<file path="src/rtl/hack_soc_pkg.sv">
// Shared Hack SoC definitions: default widths and the ROM-loader receiver state encoding.
package hack_soc_pkg;

    localparam int DEF_DATA_WIDTH = 16;
    localparam int DEF_ADDR_WIDTH = 16;

    typedef logic [1:0] state_t;

    localparam state_t IDLE    = 2'd0;
    localparam state_t WAIT_HI = 2'd1;
    localparam state_t WRITE   = 2'd2;
    localparam state_t ACK     = 2'd3;

endpackage

</file>
<file path="src/rtl/rom_loader_receiver_sync_ff.sv">
// Multi-flop synchronizer for a single asynchronous level; reset value is selectable per instance.
module sync_ff #(
    parameter int   STAGES    = 2,
    parameter logic RESET_VAL = 1'b0
) (
    input  logic clk,
    input  logic reset,
    input  logic d,
    output logic q
);

    logic [STAGES-1:0] chain;

    always_ff @(posedge clk) begin
        if (reset) chain <= {STAGES{RESET_VAL}};
        else       chain <= {chain[STAGES-2:0], d};
    end

    assign q = chain[STAGES-1];

endmodule

</file>
<file path="src/rtl/rom_loader_receiver.sv">
// SoC end of the ROM-loader link: turns 4-phase loader words into ROM controller writes
// at auto-incrementing addresses, holding the CPU in reset (loading) while a session runs.
module rom_loader_receiver
    import hack_soc_pkg::*;
#(
    parameter int DATA_WIDTH  = DEF_DATA_WIDTH,
    parameter int ADDR_WIDTH  = DEF_ADDR_WIDTH,
    parameter int SYNC_STAGES = 2
) (
    input  logic                  clk,
    input  logic                  reset,
    input  logic                  rom_loader_load,
    input  logic                  rom_loader_sck,
    input  logic [DATA_WIDTH-1:0] rom_loader_data,
    output logic                  rom_loader_ack,
    output logic                  mem_wr_req,
    output logic [ADDR_WIDTH-1:0] mem_wr_addr,
    output logic [DATA_WIDTH-1:0] mem_wr_data,
    input  logic                  mem_wr_done,
    output logic                  loading,
    output logic [ADDR_WIDTH-1:0] word_count
);

    state_t state, state_next;
    logic   load_sync, sck_sync;
    logic   sck_armed;
    logic   accept;

    sync_ff #(.STAGES(SYNC_STAGES), .RESET_VAL(1'b0)) u_sync_load (
        .clk   (clk),
        .reset (reset),
        .d     (rom_loader_load),
        .q     (load_sync)
    );

    // sck resets to 1 so a strobe still high across reset never looks like a fresh rise.
    sync_ff #(.STAGES(SYNC_STAGES), .RESET_VAL(1'b1)) u_sync_sck (
        .clk   (clk),
        .reset (reset),
        .d     (rom_loader_sck),
        .q     (sck_sync)
    );

    assign accept = (state == WAIT_HI) && load_sync && sck_sync && sck_armed;

    always_ff @(posedge clk) begin
        if (reset) state <= IDLE;
        else       state <= state_next;
    end

    always_comb begin
        state_next = state;
        case (state)
            IDLE:    if (load_sync) state_next = WAIT_HI;
            WAIT_HI: begin
                if (!load_sync)  state_next = IDLE;
                else if (accept) state_next = WRITE;
            end
            // The controller write is never aborted; a dropped load just skips the ack.
            WRITE:   if (mem_wr_done) state_next = load_sync ? ACK : IDLE;
            ACK: begin
                if (!load_sync)     state_next = IDLE;
                else if (!sck_sync) state_next = WAIT_HI;
            end
            default: state_next = IDLE;
        endcase
    end

    always_comb begin
        mem_wr_req     = (state == WRITE);
        rom_loader_ack = (state == ACK);
        loading        = (state != IDLE);
    end

    always_ff @(posedge clk) begin
        if (reset) begin
            mem_wr_addr <= '0;
            word_count  <= '0;
            mem_wr_data <= '0;
            sck_armed   <= 1'b0;
        end else begin
            if (!sck_sync) sck_armed <= 1'b1;
            case (state)
                IDLE: begin
                    if (load_sync) begin
                        mem_wr_addr <= '0;
                        word_count  <= '0;
                    end
                end
                WAIT_HI: begin
                    if (accept) begin
                        mem_wr_data <= rom_loader_data;
                        sck_armed   <= 1'b0;
                    end
                end
                WRITE: begin
                    if (mem_wr_done) begin
                        mem_wr_addr <= mem_wr_addr + 1'b1;
                        word_count  <= word_count + 1'b1;
                    end
                end
                default: ;
            endcase
        end
    end

endmodule

</file>
<file path="config.mk">
export PLATFORM = ihp-sg13g2
export DESIGN_NAME = rom_loader_receiver
export DESIGN_NICKNAME = d
export VERILOG_FILES = /design/src/rtl/hack_soc_pkg.sv /design/src/rtl/rom_loader_receiver_sync_ff.sv /design/src/rtl/rom_loader_receiver.sv
export SDC_FILE = /design/constraint.sdc
export NUM_CORES = 1
export LEC_CHECK = 0
export BUFFER_PORTS_ARGS = -buffer_cell sg13g2_buf_2
export CORE_MARGIN = 22
export CORE_UTILIZATION = 48
export CTS_BUF_LIST = sg13g2_buf_4 sg13g2_buf_8
export CTS_CLUSTER_SIZE = 4
export DETAILED_ROUTE_END_ITERATION = 16
export GPL_ROUTABILITY_DRIVEN = 0
export PLACE_DENSITY = 0.74
export SLEW_MARGIN = 25
export SYNTH_ARGS = -nofsm -noshare
export SYNTH_HDL_FRONTEND = slang
export SYNTH_SLANG_ARGS = --single-unit
</file>
<file path="constraint.sdc">
create_clock -name clk -period 1.3 [get_ports clk]
set_input_delay 0.325 -clock clk [delete_from_list [all_inputs] [get_ports clk]]
set_output_delay 0.325 -clock clk [all_outputs]
set_load 0.02 [all_outputs]
</file>
==> run summary, run 1 <==
The floorplan has 26 rows. Buffers inserted during clock tree synthesis total 9. The power dissipated by switching net loads is 0.4202 mW. The Metal4 global-route usage is 0%. The number of sinks handled by clock tree synthesis is 55.

The number of vias in the routed layout is 2305. The filler cell count in the final layout came out at 573. The pin count of the biggest net entering global routing came out at 9. The number of global-route vias before repair is 2358.

Leaving out fill and tap cells, the most frequent cell in the layout is buf_2. In this run the static leakage power is 252.8 nW. STA classifies the critical path startpoint as a flop. The arrival time at the worst endpoint is 0.88 ns. The number of nets in the layout came out at 461. The clock tree from TritonCTS is done. In the layout the commonest cells are 73 x buf_2, 55 x dfrbpq_1, 55 x tiehi. Summed over all layers, the routed wires come to 9632 um.

The routed design could run at a clock period as short as 1.205 ns. The worst hold path belongs to the class in -> reg. The required time at the endpoint of the critical path came out at 0.98 ns. Setup repair after global routing left no endpoint under its margin. The number of max-slew violations in the final report came out at 0. The global-route Metal3 utilization came out at 9.411%. The final antenna-violating net count is 0. The path type of the worst setup path is reg -> out.

The overall global routing resource usage came out at 6.307%. The die width came out at 145.9 um. The run finished with clean final reports.

The final core utilization is 62.21%. The summed instance area of the synthesized netlist came out at 4984 um2. In this run the tightest slew margin relative to its limit is 87.80%.

The number of buffers added on ports came out at 71. Clock-pin slew was measured on the worst setup and hold paths at 0.05 ns. After the first detailed-routing iteration, the DRC count stood at 80.

The number of setup buffers added after CTS is 0. The period utilization came out at 92.65%. The count of final hold-check violations is 0. The wire length per cell is 21.94 um. The fraction of final layout cells with drive strength greater than 1 is 20.50%. The number of placed I/O pins came out at 72. The number of well-tap cells placed is 0. In this run, the clock network consumes 20.2% of the power.

The overflow left after global routing is 0. The switching power share of the total came out at 14.00%. The sum of negative setup slack is 0 ns. The number of antenna violations at the first check in global routing was 0. The overall die area is 21290 um2.

Dividing the synthesized area by the synthesized cell count gives 17.31 um2. The largest voltage drop on the vdd net came out at 0.006852 V. Sequential cells account for 76.5% of the total power. The power per unit of standard cell area is 482.6 nW/um2. The number of detailed-routing iterations run before antenna repair came out at 4. The worst-skew pair later-pin latency is 0.23 ns. The HPWL after detailed placement is 7920 um. Using the TritonRoute via totals, the vias-per-cell ratio works out to 5.251.

The layout overhead on the synthesized area came out at 24.83%. The number of storage elements in the synthesis netlist came out at 55. The max-fanout violation count was 0. The number of inserted diodes came out at 0. The height of the chip came out at 145.9 um.

In this run, the combinational gates consume 3.3% of the power. The internal power consumption is 2.582 mW. In the global route stage, Metal2 resource usage came out at 16.72%. The area of the core is 10000 um2.

Setup violations remaining at the end of the flow were counted as 0. The total of max-cap violations is 0. The first-pass GRT wire length is 15080 um.

The number of standard cells after synthesis is 288. Among all flip-flop cells after synthesis, the most frequent one is dfrbpq_1. Of the synthesized area, sequential elements account for 54.06%. Counting along the longest clock path gives a buffer depth of 2. The maximum clock skew at final layout came out at 0.005164 ns.

The cell sitting at the root of the clock tree is a buf_4. After detailed routing, the number of remaining DRC violations is 0. The peak fanout along the critical path came out at 7. For the pin with the worst max-slew slack, the measured transition is 0.3060 ns. The highest-utilization routing layer at the global route stage is Metal2. The highest attainable clock frequency came out at 0.8302 GHz. STA classifies the critical path endpoint as an output pin. The H-tree was split into 3 levels. The total number of yosys warnings is 1. The initial cell density of the core is 49.84%. Counting distinct cell types in the post-synthesis netlist gives 34.
metrics by stage:
stage	total power, mW	setup WS [ns]	area (um2)	instances	hold WS [ns]
CTS	3.024	0.05755	6220	439	0.2272
global route	3.088	0.01211	6222	439	0.2134
global placement	2.425	0.1152	6084	429	0.2491
finish	3.002	0.09549	6222	439	0.2431
detailed placement	2.428	0.07469	6084	429	0.2514
floorplan	2.388	0.1690	5376	342	0.2464
cell families (layout without fill, tap and decap cells):
family / Yosys count / count (layout) / share of synthesized area [%]
AO/OA/AOI/OAI: 43 / 43 / 7.971
XOR/XNOR: 16 / 16 / 4.660
buffers and inverters: 24 / 121 / 4.514
flip-flops: 55 / 55 / 54.06
multiplexers: 3 / 3 / 1.129
other: 1 / 55 / 0.1456
AND/OR/NAND/NOR: 146 / 146 / 27.52
path summary, 6_finish.rpt:
path / start / slack (ns) / cells past startpoint / end
hold / removal: rom_loader_load / 0.24 / 2 / u_sync_load.chain[0]$_SDFF_PP0_
setup reg to reg: mem_wr_addr[3]$_SDFFE_PP0P_ / 0.14 / 4 / mem_wr_addr[15]$_SDFFE_PP0P_
hold reg to reg: u_sync_load.chain[0]$_SDFF_PP0_ / 0.26 / 1 / u_sync_load.chain[1]$_SDFF_PP0_
setup / recovery: state[0]$_SDFFE_PP0P_ / 0.1 / 4 / loading
state kept, by name, summed over array words and instances, names as in the netlist:
signal,flops
word_count,16
u_sync_load.chain,2
mem_wr_addr,16
u_sync_sck.chain,2
mem_wr_data,16
sck_armed,1
state,2
power by group through the flow:
stage	combinational (mW)	clock (mW)	sequential, mW
global route	0.112	0.682	2.29
global placement	0.0956	0	2.33
CTS	0.0982	0.630	2.30
detailed placement	0.0979	0	2.33
finish	0.0999	0.606	2.30
floorplan	0.0562	0	2.33
synth_stat cells (3+ instances only):
cell type / number / share of area (%)
dfrbpq_1: 55 / 54
nand2_1: 40 / 5.8
a21oi_1: 29 / 5.3
nor2_1: 22 / 3.2
nand4_1: 18 / 3.9
xor2_1: 12 / 3.5
inv_1: 11 / 1.2
nand3_1: 11 / 2.0
o21ai_1: 11 / 2.0
and2_1: 10 / 1.8
nor2b_1: 6 / 1.1
nor3_1: 6 / 1.1
and3_1: 5 / 1.3
or3_1: 5 / 1.3
or4_1: 5 / 1.5
buf_1: 4 / 0.58
buf_2: 4 / 0.73
nand2b_1: 4 / 0.73
xnor2_1: 4 / 1.2
and4_1: 3 / 0.87
buf_8: 3 / 1.4
or2_1: 3 / 0.55
per-layer routing:
metal / vias to the layer above / routed length [um]
Metal1: 1284 / -
Metal2: 983 / 5344
Metal3: 36 / 4042
Metal4: 2 / 231
Metal5: - / 14
repair_timing:
item,in CTS,in global routing
resized for setup,0,1
setup endpoints to repair,0,2
endpoints found under the hold margin,0,0
hold buffers,0,0
worst max-delay path: stages (launching register included):
cell	delay [ns]
dfrbpq_1	0.23
buf_1	0.14
nor2_1	0.12
inv_1	0.05
buf_2	0.10
layout make-up:
| type | instances | area, um2 | area share [%] |
|---|---|---|---|
| Multi-Input combinational cell | 208 | 2058 | 33.07 |
| Clock buffer | 9 | 130.6 | 2.100 |
| Inverter | 11 | 59.88 | 0.9624 |
| Timing Repair Buffer | 100 | 874.5 | 14.06 |
| Tie cell | 55 | 399.2 | 6.416 |
| Sequential cell | 55 | 2694 | 43.31 |
| Clock inverter | 1 | 5.443 | 0.08749 |
(Power assumes the default switching activity.)
==> run 2, diff against run 1 <==
--- a/config.mk
+++ b/config.mk
@@ -5,6 +5,7 @@
 export SDC_FILE = /design/constraint.sdc
 export NUM_CORES = 1
 export LEC_CHECK = 0
+export ABC_AREA = 1
 export BUFFER_PORTS_ARGS = -buffer_cell sg13g2_buf_2
 export CORE_MARGIN = 22
 export CORE_UTILIZATION = 48
@@ -13,6 +14,7 @@
 export DETAILED_ROUTE_END_ITERATION = 16
 export GPL_ROUTABILITY_DRIVEN = 0
 export PLACE_DENSITY = 0.74
+export RECOVER_POWER = 50
 export SLEW_MARGIN = 25
 export SYNTH_ARGS = -nofsm -noshare
 export SYNTH_HDL_FRONTEND = slang
==> run summary, run 2 <==
The sum of negative setup slack came out at 0 ns (unchanged). The overflow left after global routing came out at 0 (unchanged). The required time at the endpoint of the critical path is 1.42 ns (+0.44 ns). The height of the chip came to 143.5 um (-1.6%). In the synthesized netlist, the cells that appear most often are 55 x dfrbpq_1, 47 x inv_1, 40 x nand2_1. The HPWL after detailed placement is 7253 um (-8.4%). The synthesized area per cell came out at 15.38 um2 (-11%). The cell total after placement came to 447 (+4.2%). The most common cell after layout, fill and taps aside is buf_1. The number of inserted diodes is 0 (unchanged). The area taken by multi-input logic gates is 1725 um2 (-16%).

The number of violations reported at the end of detailed-routing iteration 0 came out at 196 (+150%). The number of sinks handled by clock tree synthesis is 55 (unchanged). The count of final hold-check violations is 0 (unchanged). The overall die area came out at 20600 um2 (-3.2%). The number of rows created at floorplan is 26 (unchanged). The number of nets in the layout is 484 (+5.0%). The number of max-slew violations in the final report was 0 (unchanged). The CTS buffer count is 9 (unchanged). The summed instance area of the synthesized netlist is 4754 um2 (-4.6%). The overall global routing resource usage is 6.224% (-0.083 points).

The number of detailed-routing iterations run before antenna repair was 4 (unchanged). The number of well-tap cells placed was 0 (unchanged). The number of vias in the routed layout is 2349 (+1.9%). The depth of the CTS H-tree was 3 (unchanged).

The average vias per placed instance is 5.084 (-3.2%). The fraction of final layout cells with drive strength greater than 1 came out at 11.47% (-9.0 points). In the layout the commonest cells are 68 x buf_1, 55 x tiehi, 52 x dfrbpq_1. The filler cell count in the final layout is 548 (-4.4%). The minimum clock period after layout is 1.163 ns (-0.04104 ns).

The peak fanout along the critical path came out at 7 (unchanged). In this run the worst hold path is classified as in -> reg. The die width was 143.5 um (-1.6%). The number of placed I/O pins came out at 72 (unchanged). The total of max-cap violations was 0 (unchanged). The number of buffers added on ports is 71 (unchanged). The largest voltage drop on the vdd net is 0.002964 V (-57%). The largest registers in the layout are mem_wr_addr (16), mem_wr_data (16), word_count (16). The largest buffer count on any clock path came out at 2 (unchanged). The final antenna-violating net count was 0 (unchanged).

The residual DRC count is 0 (unchanged). The max-fanout violation count came to 0 (unchanged). From synthesis to final layout, the design area changed by 26.14%. The wire length per cell came to 19.52 um (-11%).

The worst hold margin was 0.2330 ns (-0.01016 ns). The pin slew with the least headroom to its limit came out at 0.1965 ns (-0.1095 ns). The number of antenna violations at the first check in global routing came out at 0 (unchanged).

The final cell count without fillers came out at 462 (+5.2%). The area of the core is 9765 um2 (-2.4%). The fraction of post-synthesis cell area in the top cell type by area is 56.68% (+2.6 points). The run finished with clean final reports. The clock tree root buffer cell is buf_4. The period utilization came to 89.50% (-3.2 points). The clock transition at the register clock pins on the worst setup and hold paths after CTS is 0.05 ns (about the same). The power per unit of standard cell area came out at 504.1 nW/um2 (+4.4%). The highest attainable clock frequency is 0.8595 GHz (+3.5%). The total of endpoints with negative setup slack in the final report came out at 0 (unchanged).

In the synthesized netlist the dominant register cell turns out to be dfrbpq_1. The category of the worst setup path capture point is a flop. In the post-synthesis netlist, the biggest area contributors are dfrbpq_1 57%, nand2_1 6.1%, a21oi_1 5.9%. The total power was 3.023 mW (+0.67%). The count of distinct cell types in the synthesized netlist came out at 23 (-32%). The maximum clock skew at final layout is 0.004837 ns (-0.0003265 ns). The arrival time at the worst endpoint came out at 1.28 ns (+0.40 ns).

The worst-skew pair later-pin latency is 0.24 ns (about the same). The first-pass GRT wire length came to 14220 um (-5.7%). In the post-synthesis netlist, the cell with the most instances is dfrbpq_1. The routed wire length is 9016 um (-6.4%). The critical path is of the reg -> reg type. The pin count of the biggest net entering global routing is 9 (unchanged). The kind of start point of the critical path is a flop. The number of standard cells after synthesis came out at 309 (+7.3%). The number of global-route vias before repair is 2394 (+1.5%).

The total number of yosys warnings came to 1 (unchanged). The number of storage elements in the synthesis netlist came out at 55 (unchanged). The combined flip-flop and latch cell area is 2700 um2 (+0.20%). The initial cell density of the core came to 48.68% (-1.2 points). The portion of the post-synthesis area used by sequential elements is 56.68% (+2.6 points). The headroom to the max-slew limit came out at 92.16% (+4.4 points). The clock tree from TritonCTS is done. The total leakage power is 252.2 nW (-0.21%). The synthesized design spends more area on one cell type than any other, namely dfrbpq_1.
==> run 2: cell types whose count changed after synthesis, sizes merged, moves of 4 or more <==
cell and change:
and2 -8, and3 -5, buf -4, inv +38, nand4 -12, nor2 +10
nor3 +17, o21ai +16, or3 -5, or4 -5, xnor2 -4, xor2 -12
==> run 2: what timing repair did <==
action | in CTS | in global routing
resized for setup | 0 | 6
setup endpoints to repair | 0 | 8
hold buffers | 0 | 0
setup buffers | 0 | 5
==> run 2: area by class of cell <==
cell class	instances	area share [%]
Timing Repair Buffer	98	12.77
Multi-Input combinational cell	195	28.77
Clock buffer	9	2.179
Sequential cell	55	45.02
Inverter	49	4.508
Clock inverter	1	0.09077
Tie cell	55	6.657
==> run 2: path summary, 6_finish.rpt <==
path,startpoint,end,slack (ns),cells after the start
setup / recovery,mem_wr_addr[0]$_SDFFE_PP0P_,mem_wr_addr[9]$_SDFFE_PP0P_,0.14,7
hold / removal,rom_loader_load,u_sync_load.chain[0]$_SDFF_PP0_,0.23,2
setup reg to reg,mem_wr_addr[0]$_SDFFE_PP0P_,mem_wr_addr[9]$_SDFFE_PP0P_,0.14,7
hold reg to reg,u_sync_load.chain[0]$_SDFF_PP0_,u_sync_load.chain[1]$_SDFF_PP0_,0.27,1
==> run 2: layer usage <==
metal | wire length [um] | vias to the layer above | global-route usage, % | part of all wire, %
Metal5 | 0 | - | 0 | 0
Metal3 | 4042 | 37 | 9.831 | 45
Metal1 | - | 1305 | - | -
Metal4 | 141 | 0 | 0 | 1.6
Metal2 | 4833 | 1007 | 15.80 | 54
==> run 2: critical path: stages (launching register included) <==
cell,delay (ns)
dfrbpq_1,0.25
nand3_1,0.12
nor2b_1,0.10
nand4_1,0.15
nor3_2,0.20
and2_1,0.14
nor2_1,0.04
nor2_1,0.04
==> run 2: stage by stage <==
step	util (%)	setup WS (ns)	area, um2
after floorplan	-	0.1228	5146
after global placement	60.35	0.09259	5893
after detailed placement	60.35	0.03969	5893
after CTS	61.74	0.08502	6029
after global routing	61.41	-0.009498	5997
final	61.41	0.1365	5997
==> run 2: cell families after synthesis <==
| family | Yosys count | synth area share (%) |
|---|---|---|
| buffers and inverters | 58 | 7.099 |
| flip-flops | 55 | 56.68 |
| AND/OR/NAND/NOR | 131 | 23.40 |
| AO/OA/AOI/OAI | 64 | 12.67 |
| other | 1 | 0.1527 |
==> run 2: report_power, final <==
group / internal (mW) / switching (mW)
sequential: 2.29 / 0.00740
clock: 0.258 / 0.344
combinational: 0.0404 / 0.0815
==> run 3, diff against run 2 <==
==> constraint.sdc (replaced) <==
create_clock -name clk -period 1.2 [get_ports clk]
set_input_delay 0.3 -clock clk [delete_from_list [all_inputs] [get_ports clk]]
set_output_delay 0.3 -clock clk [all_outputs]
set_load 0.02 [all_outputs]
==> run summary, run 3 (synthesis results as in run 2) <==
The flow ran to the end, and the final reports show no timing, DRC or antenna violations. Setup repair after global routing could not meet its margin everywhere. The fraction of final layout cells with drive strength greater than 1 came out at 16.21% (+4.7 points). The overall die area is 20600 um2 (unchanged). The class of the most critical hold timing path is in -> reg. The HPWL after detailed placement came out at 7807 um (+7.6%). The number of vias in the routed layout was 2408 (+2.5%).

The largest buffer count on any clock path is 2 (unchanged). The clock transition at the register clock pins on the worst setup and hold paths after CTS came to 0.05 ns (about the same). The total leakage power came out at 244.1 nW (-3.2%).

The number of antenna violations at the first check in global routing is 0 (unchanged). The initial cell density of the core is 48.68% (unchanged). The number of placed I/O pins is 72 (unchanged).

STA classifies the critical path endpoint as a flop. The final core utilization is 63.21% (+1.8 points). The number of sinks handled by clock tree synthesis is 55 (unchanged). The worst hold path begins at rom_loader_load. The pre-CTS setup slack is -0.04438 ns (-0.08407 ns). The pin slew with the least headroom to its limit came out at 0.2088 ns (+0.01229 ns).

The most repeated library cell on the critical path is nor2_1. The count of final hold-check violations is 0 (unchanged). The number of nets in the layout is 497 (+2.7%).

The highest attainable clock frequency is 0.8696 GHz (+1.2%). The arrival time at the worst endpoint came out at 1.26 ns (-0.02 ns). The residual DRC count came out at 0 (unchanged).

The number of violations reported at the end of detailed-routing iteration 0 came out at 106 (-46%). TritonCTS built the clock tree. The number of global-route vias before repair is 2411 (+0.71%). The launch point of the worst reg-to-reg path is mem_wr_addr[2]$_SDFFE_PP0P_. The minimum clock period after layout came out at 1.150 ns (-0.01358 ns). The power per unit of standard cell area is 529.5 nW/um2 (+5.1%).

The signal on the critical path passes through nand3_1, nor2b_1, nand4_1, nor3_2, and2_1, nor2_1, nor2_1. The quantity of hold-fixing buffers added after cts came out at 0 (unchanged). The total power came out at 3.269 mW (+8.1%). The total of max-cap violations was 0 (unchanged).

The pin count of the biggest net entering global routing came out at 9 (unchanged). The maximum clock skew at final layout is 0.005607 ns (+0.0007699 ns). In the final layout, the registers with the most flip-flops are mem_wr_addr (16), mem_wr_data (16), word_count (16). The number of rows created at floorplan is 26 (unchanged).

The largest voltage drop on the vdd net is 0.005639 V (+90%). The routed wire length on Metal4 is 326 um (+130%). The required time at the endpoint of the critical path was 1.31 ns (-0.11 ns). The period utilization is 95.82% (+6.3 points). The first-pass GRT wire length is 14630 um (+2.9%). The number of well-tap cells placed is 0 (unchanged).

The overflow left after global routing was 0 (unchanged). The Metal3 wire length is 4019 um (-0.57%). Leaving out fill and tap cells, the most frequent cells in the layout are 68 x buf_1, 55 x tiehi, 48 x inv_1. The area of the core came to 9765 um2 (unchanged).

The most common cell after layout, fill and taps aside is buf_1. The final cell count without fillers came out at 475 (+2.8%). The routed wire length came out at 9595 um (+6.4%).

The number of inserted diodes is 0 (unchanged). The wire length per cell came out at 20.20 um (+3.5%). The critical path starts at mem_wr_addr[2]$_SDFFE_PP0P_. The wire length on Metal2 is 5249 um (+8.6%). The final antenna-violating net count came to 0 (unchanged). The number of max-slew violations in the final report came out at 0 (unchanged). The kind of start point of the critical path is a flop.

The clock tree root buffer cell is buf_4. The critical path's largest stage delay was 0.20 ns (-0.05 ns). The peak fanout along the critical path is 5 (-2). The worst-skew pair later-pin latency came out at 0.23 ns (about the same). The max-fanout violation count is 0 (unchanged). The height of the chip came to 143.5 um (unchanged). The CTS buffer count came to 9 (unchanged). The layout overhead on the synthesized area is 29.85%. The number of detailed-routing iterations run before antenna repair is 4 (unchanged). The number of buffers added on ports is 71 (unchanged). The headroom to the max-slew limit is 91.67% (-0.49 points).

The cell total after placement came out at 453 (+1.3%). The slack of the critical path is 0.05010 ns (-0.08642 ns). The average vias per placed instance was 5.069 (-0.29%). The path type of the worst setup path is reg -> reg.

The overall global routing resource usage came out at 6.435% (+0.21 points). The total of endpoints with negative setup slack in the final report is 0 (unchanged). On the critical path, the stage with the largest delay is an instance of dfrbpq_2. The die width is 143.5 um (unchanged). The depth of the CTS H-tree is 3 (unchanged).
==> run 3: changes by cell type in the layout (fill, tap and decap cells not counted), sizes merged <==
| cell | change |
|---|---|
| buf | +13 |
==> run 3: cell type report <==
cell class | instances | area, um2
Clock inverter | 1 | 5.443
Inverter | 49 | 274.0
Sequential cell | 55 | 2711
Multi-Input combinational cell | 195 | 1744
Tie cell | 55 | 399.2
Clock buffer | 9 | 130.6
Timing Repair Buffer | 111 | 909.0
Fill cell | 547 | 3593
==> run 3: layer usage <==
metal	track usage [%]	vias up	share of wire, %
Metal4	0	0	3.4
Metal1	-	1320	-
Metal2	16.90	1033	55
Metal5	0	-	0
Metal3	9.744	55	42
==> run 3: path summary, 6_finish.rpt <==
kind	endpoint	slack, ns	cells after the start
worst max-delay path	mem_wr_addr[9]$_SDFFE_PP0P_	0.05	7
worst max register to register	mem_wr_addr[9]$_SDFFE_PP0P_	0.05	7
worst min-delay path	u_sync_load.chain[0]$_SDFF_PP0_	0.22	2
worst min register to register	u_sync_load.chain[1]$_SDFF_PP0_	0.26	1
==> run 3: metrics by stage <==
step	setup TNS, ns	cell area (um2)	hold WS, ns
after global placement	0	5951	0.2526
after CTS	-0.004818	6091	0.2053
after detailed placement	-0.1291	5951	0.2529
after floorplan	0	5146	0.2464
after global routing	-0.2022	6173	0.1884
final	0	6173	0.2215
==> run 3: power by group <==
group          switching [mW]  internal, mW
combinational          0.0898        0.0462
clock                   0.359         0.279
sequential            0.00930          2.48
total                   0.458          2.81
==> run 3: repair_timing <==
action | 4_1_cts | 5_1_grt
gates resized for setup | 1 | 17
setup buffers | 0 | 12
pin swaps | 1 | 10
endpoints found under the setup margin | 3 | 20
==> run 3: critical path: cells and delay by family (launching register included) <==
family           cells  cell delay [ns]
flip-flops           1             0.20
AND/OR/NAND/NOR      7             0.84
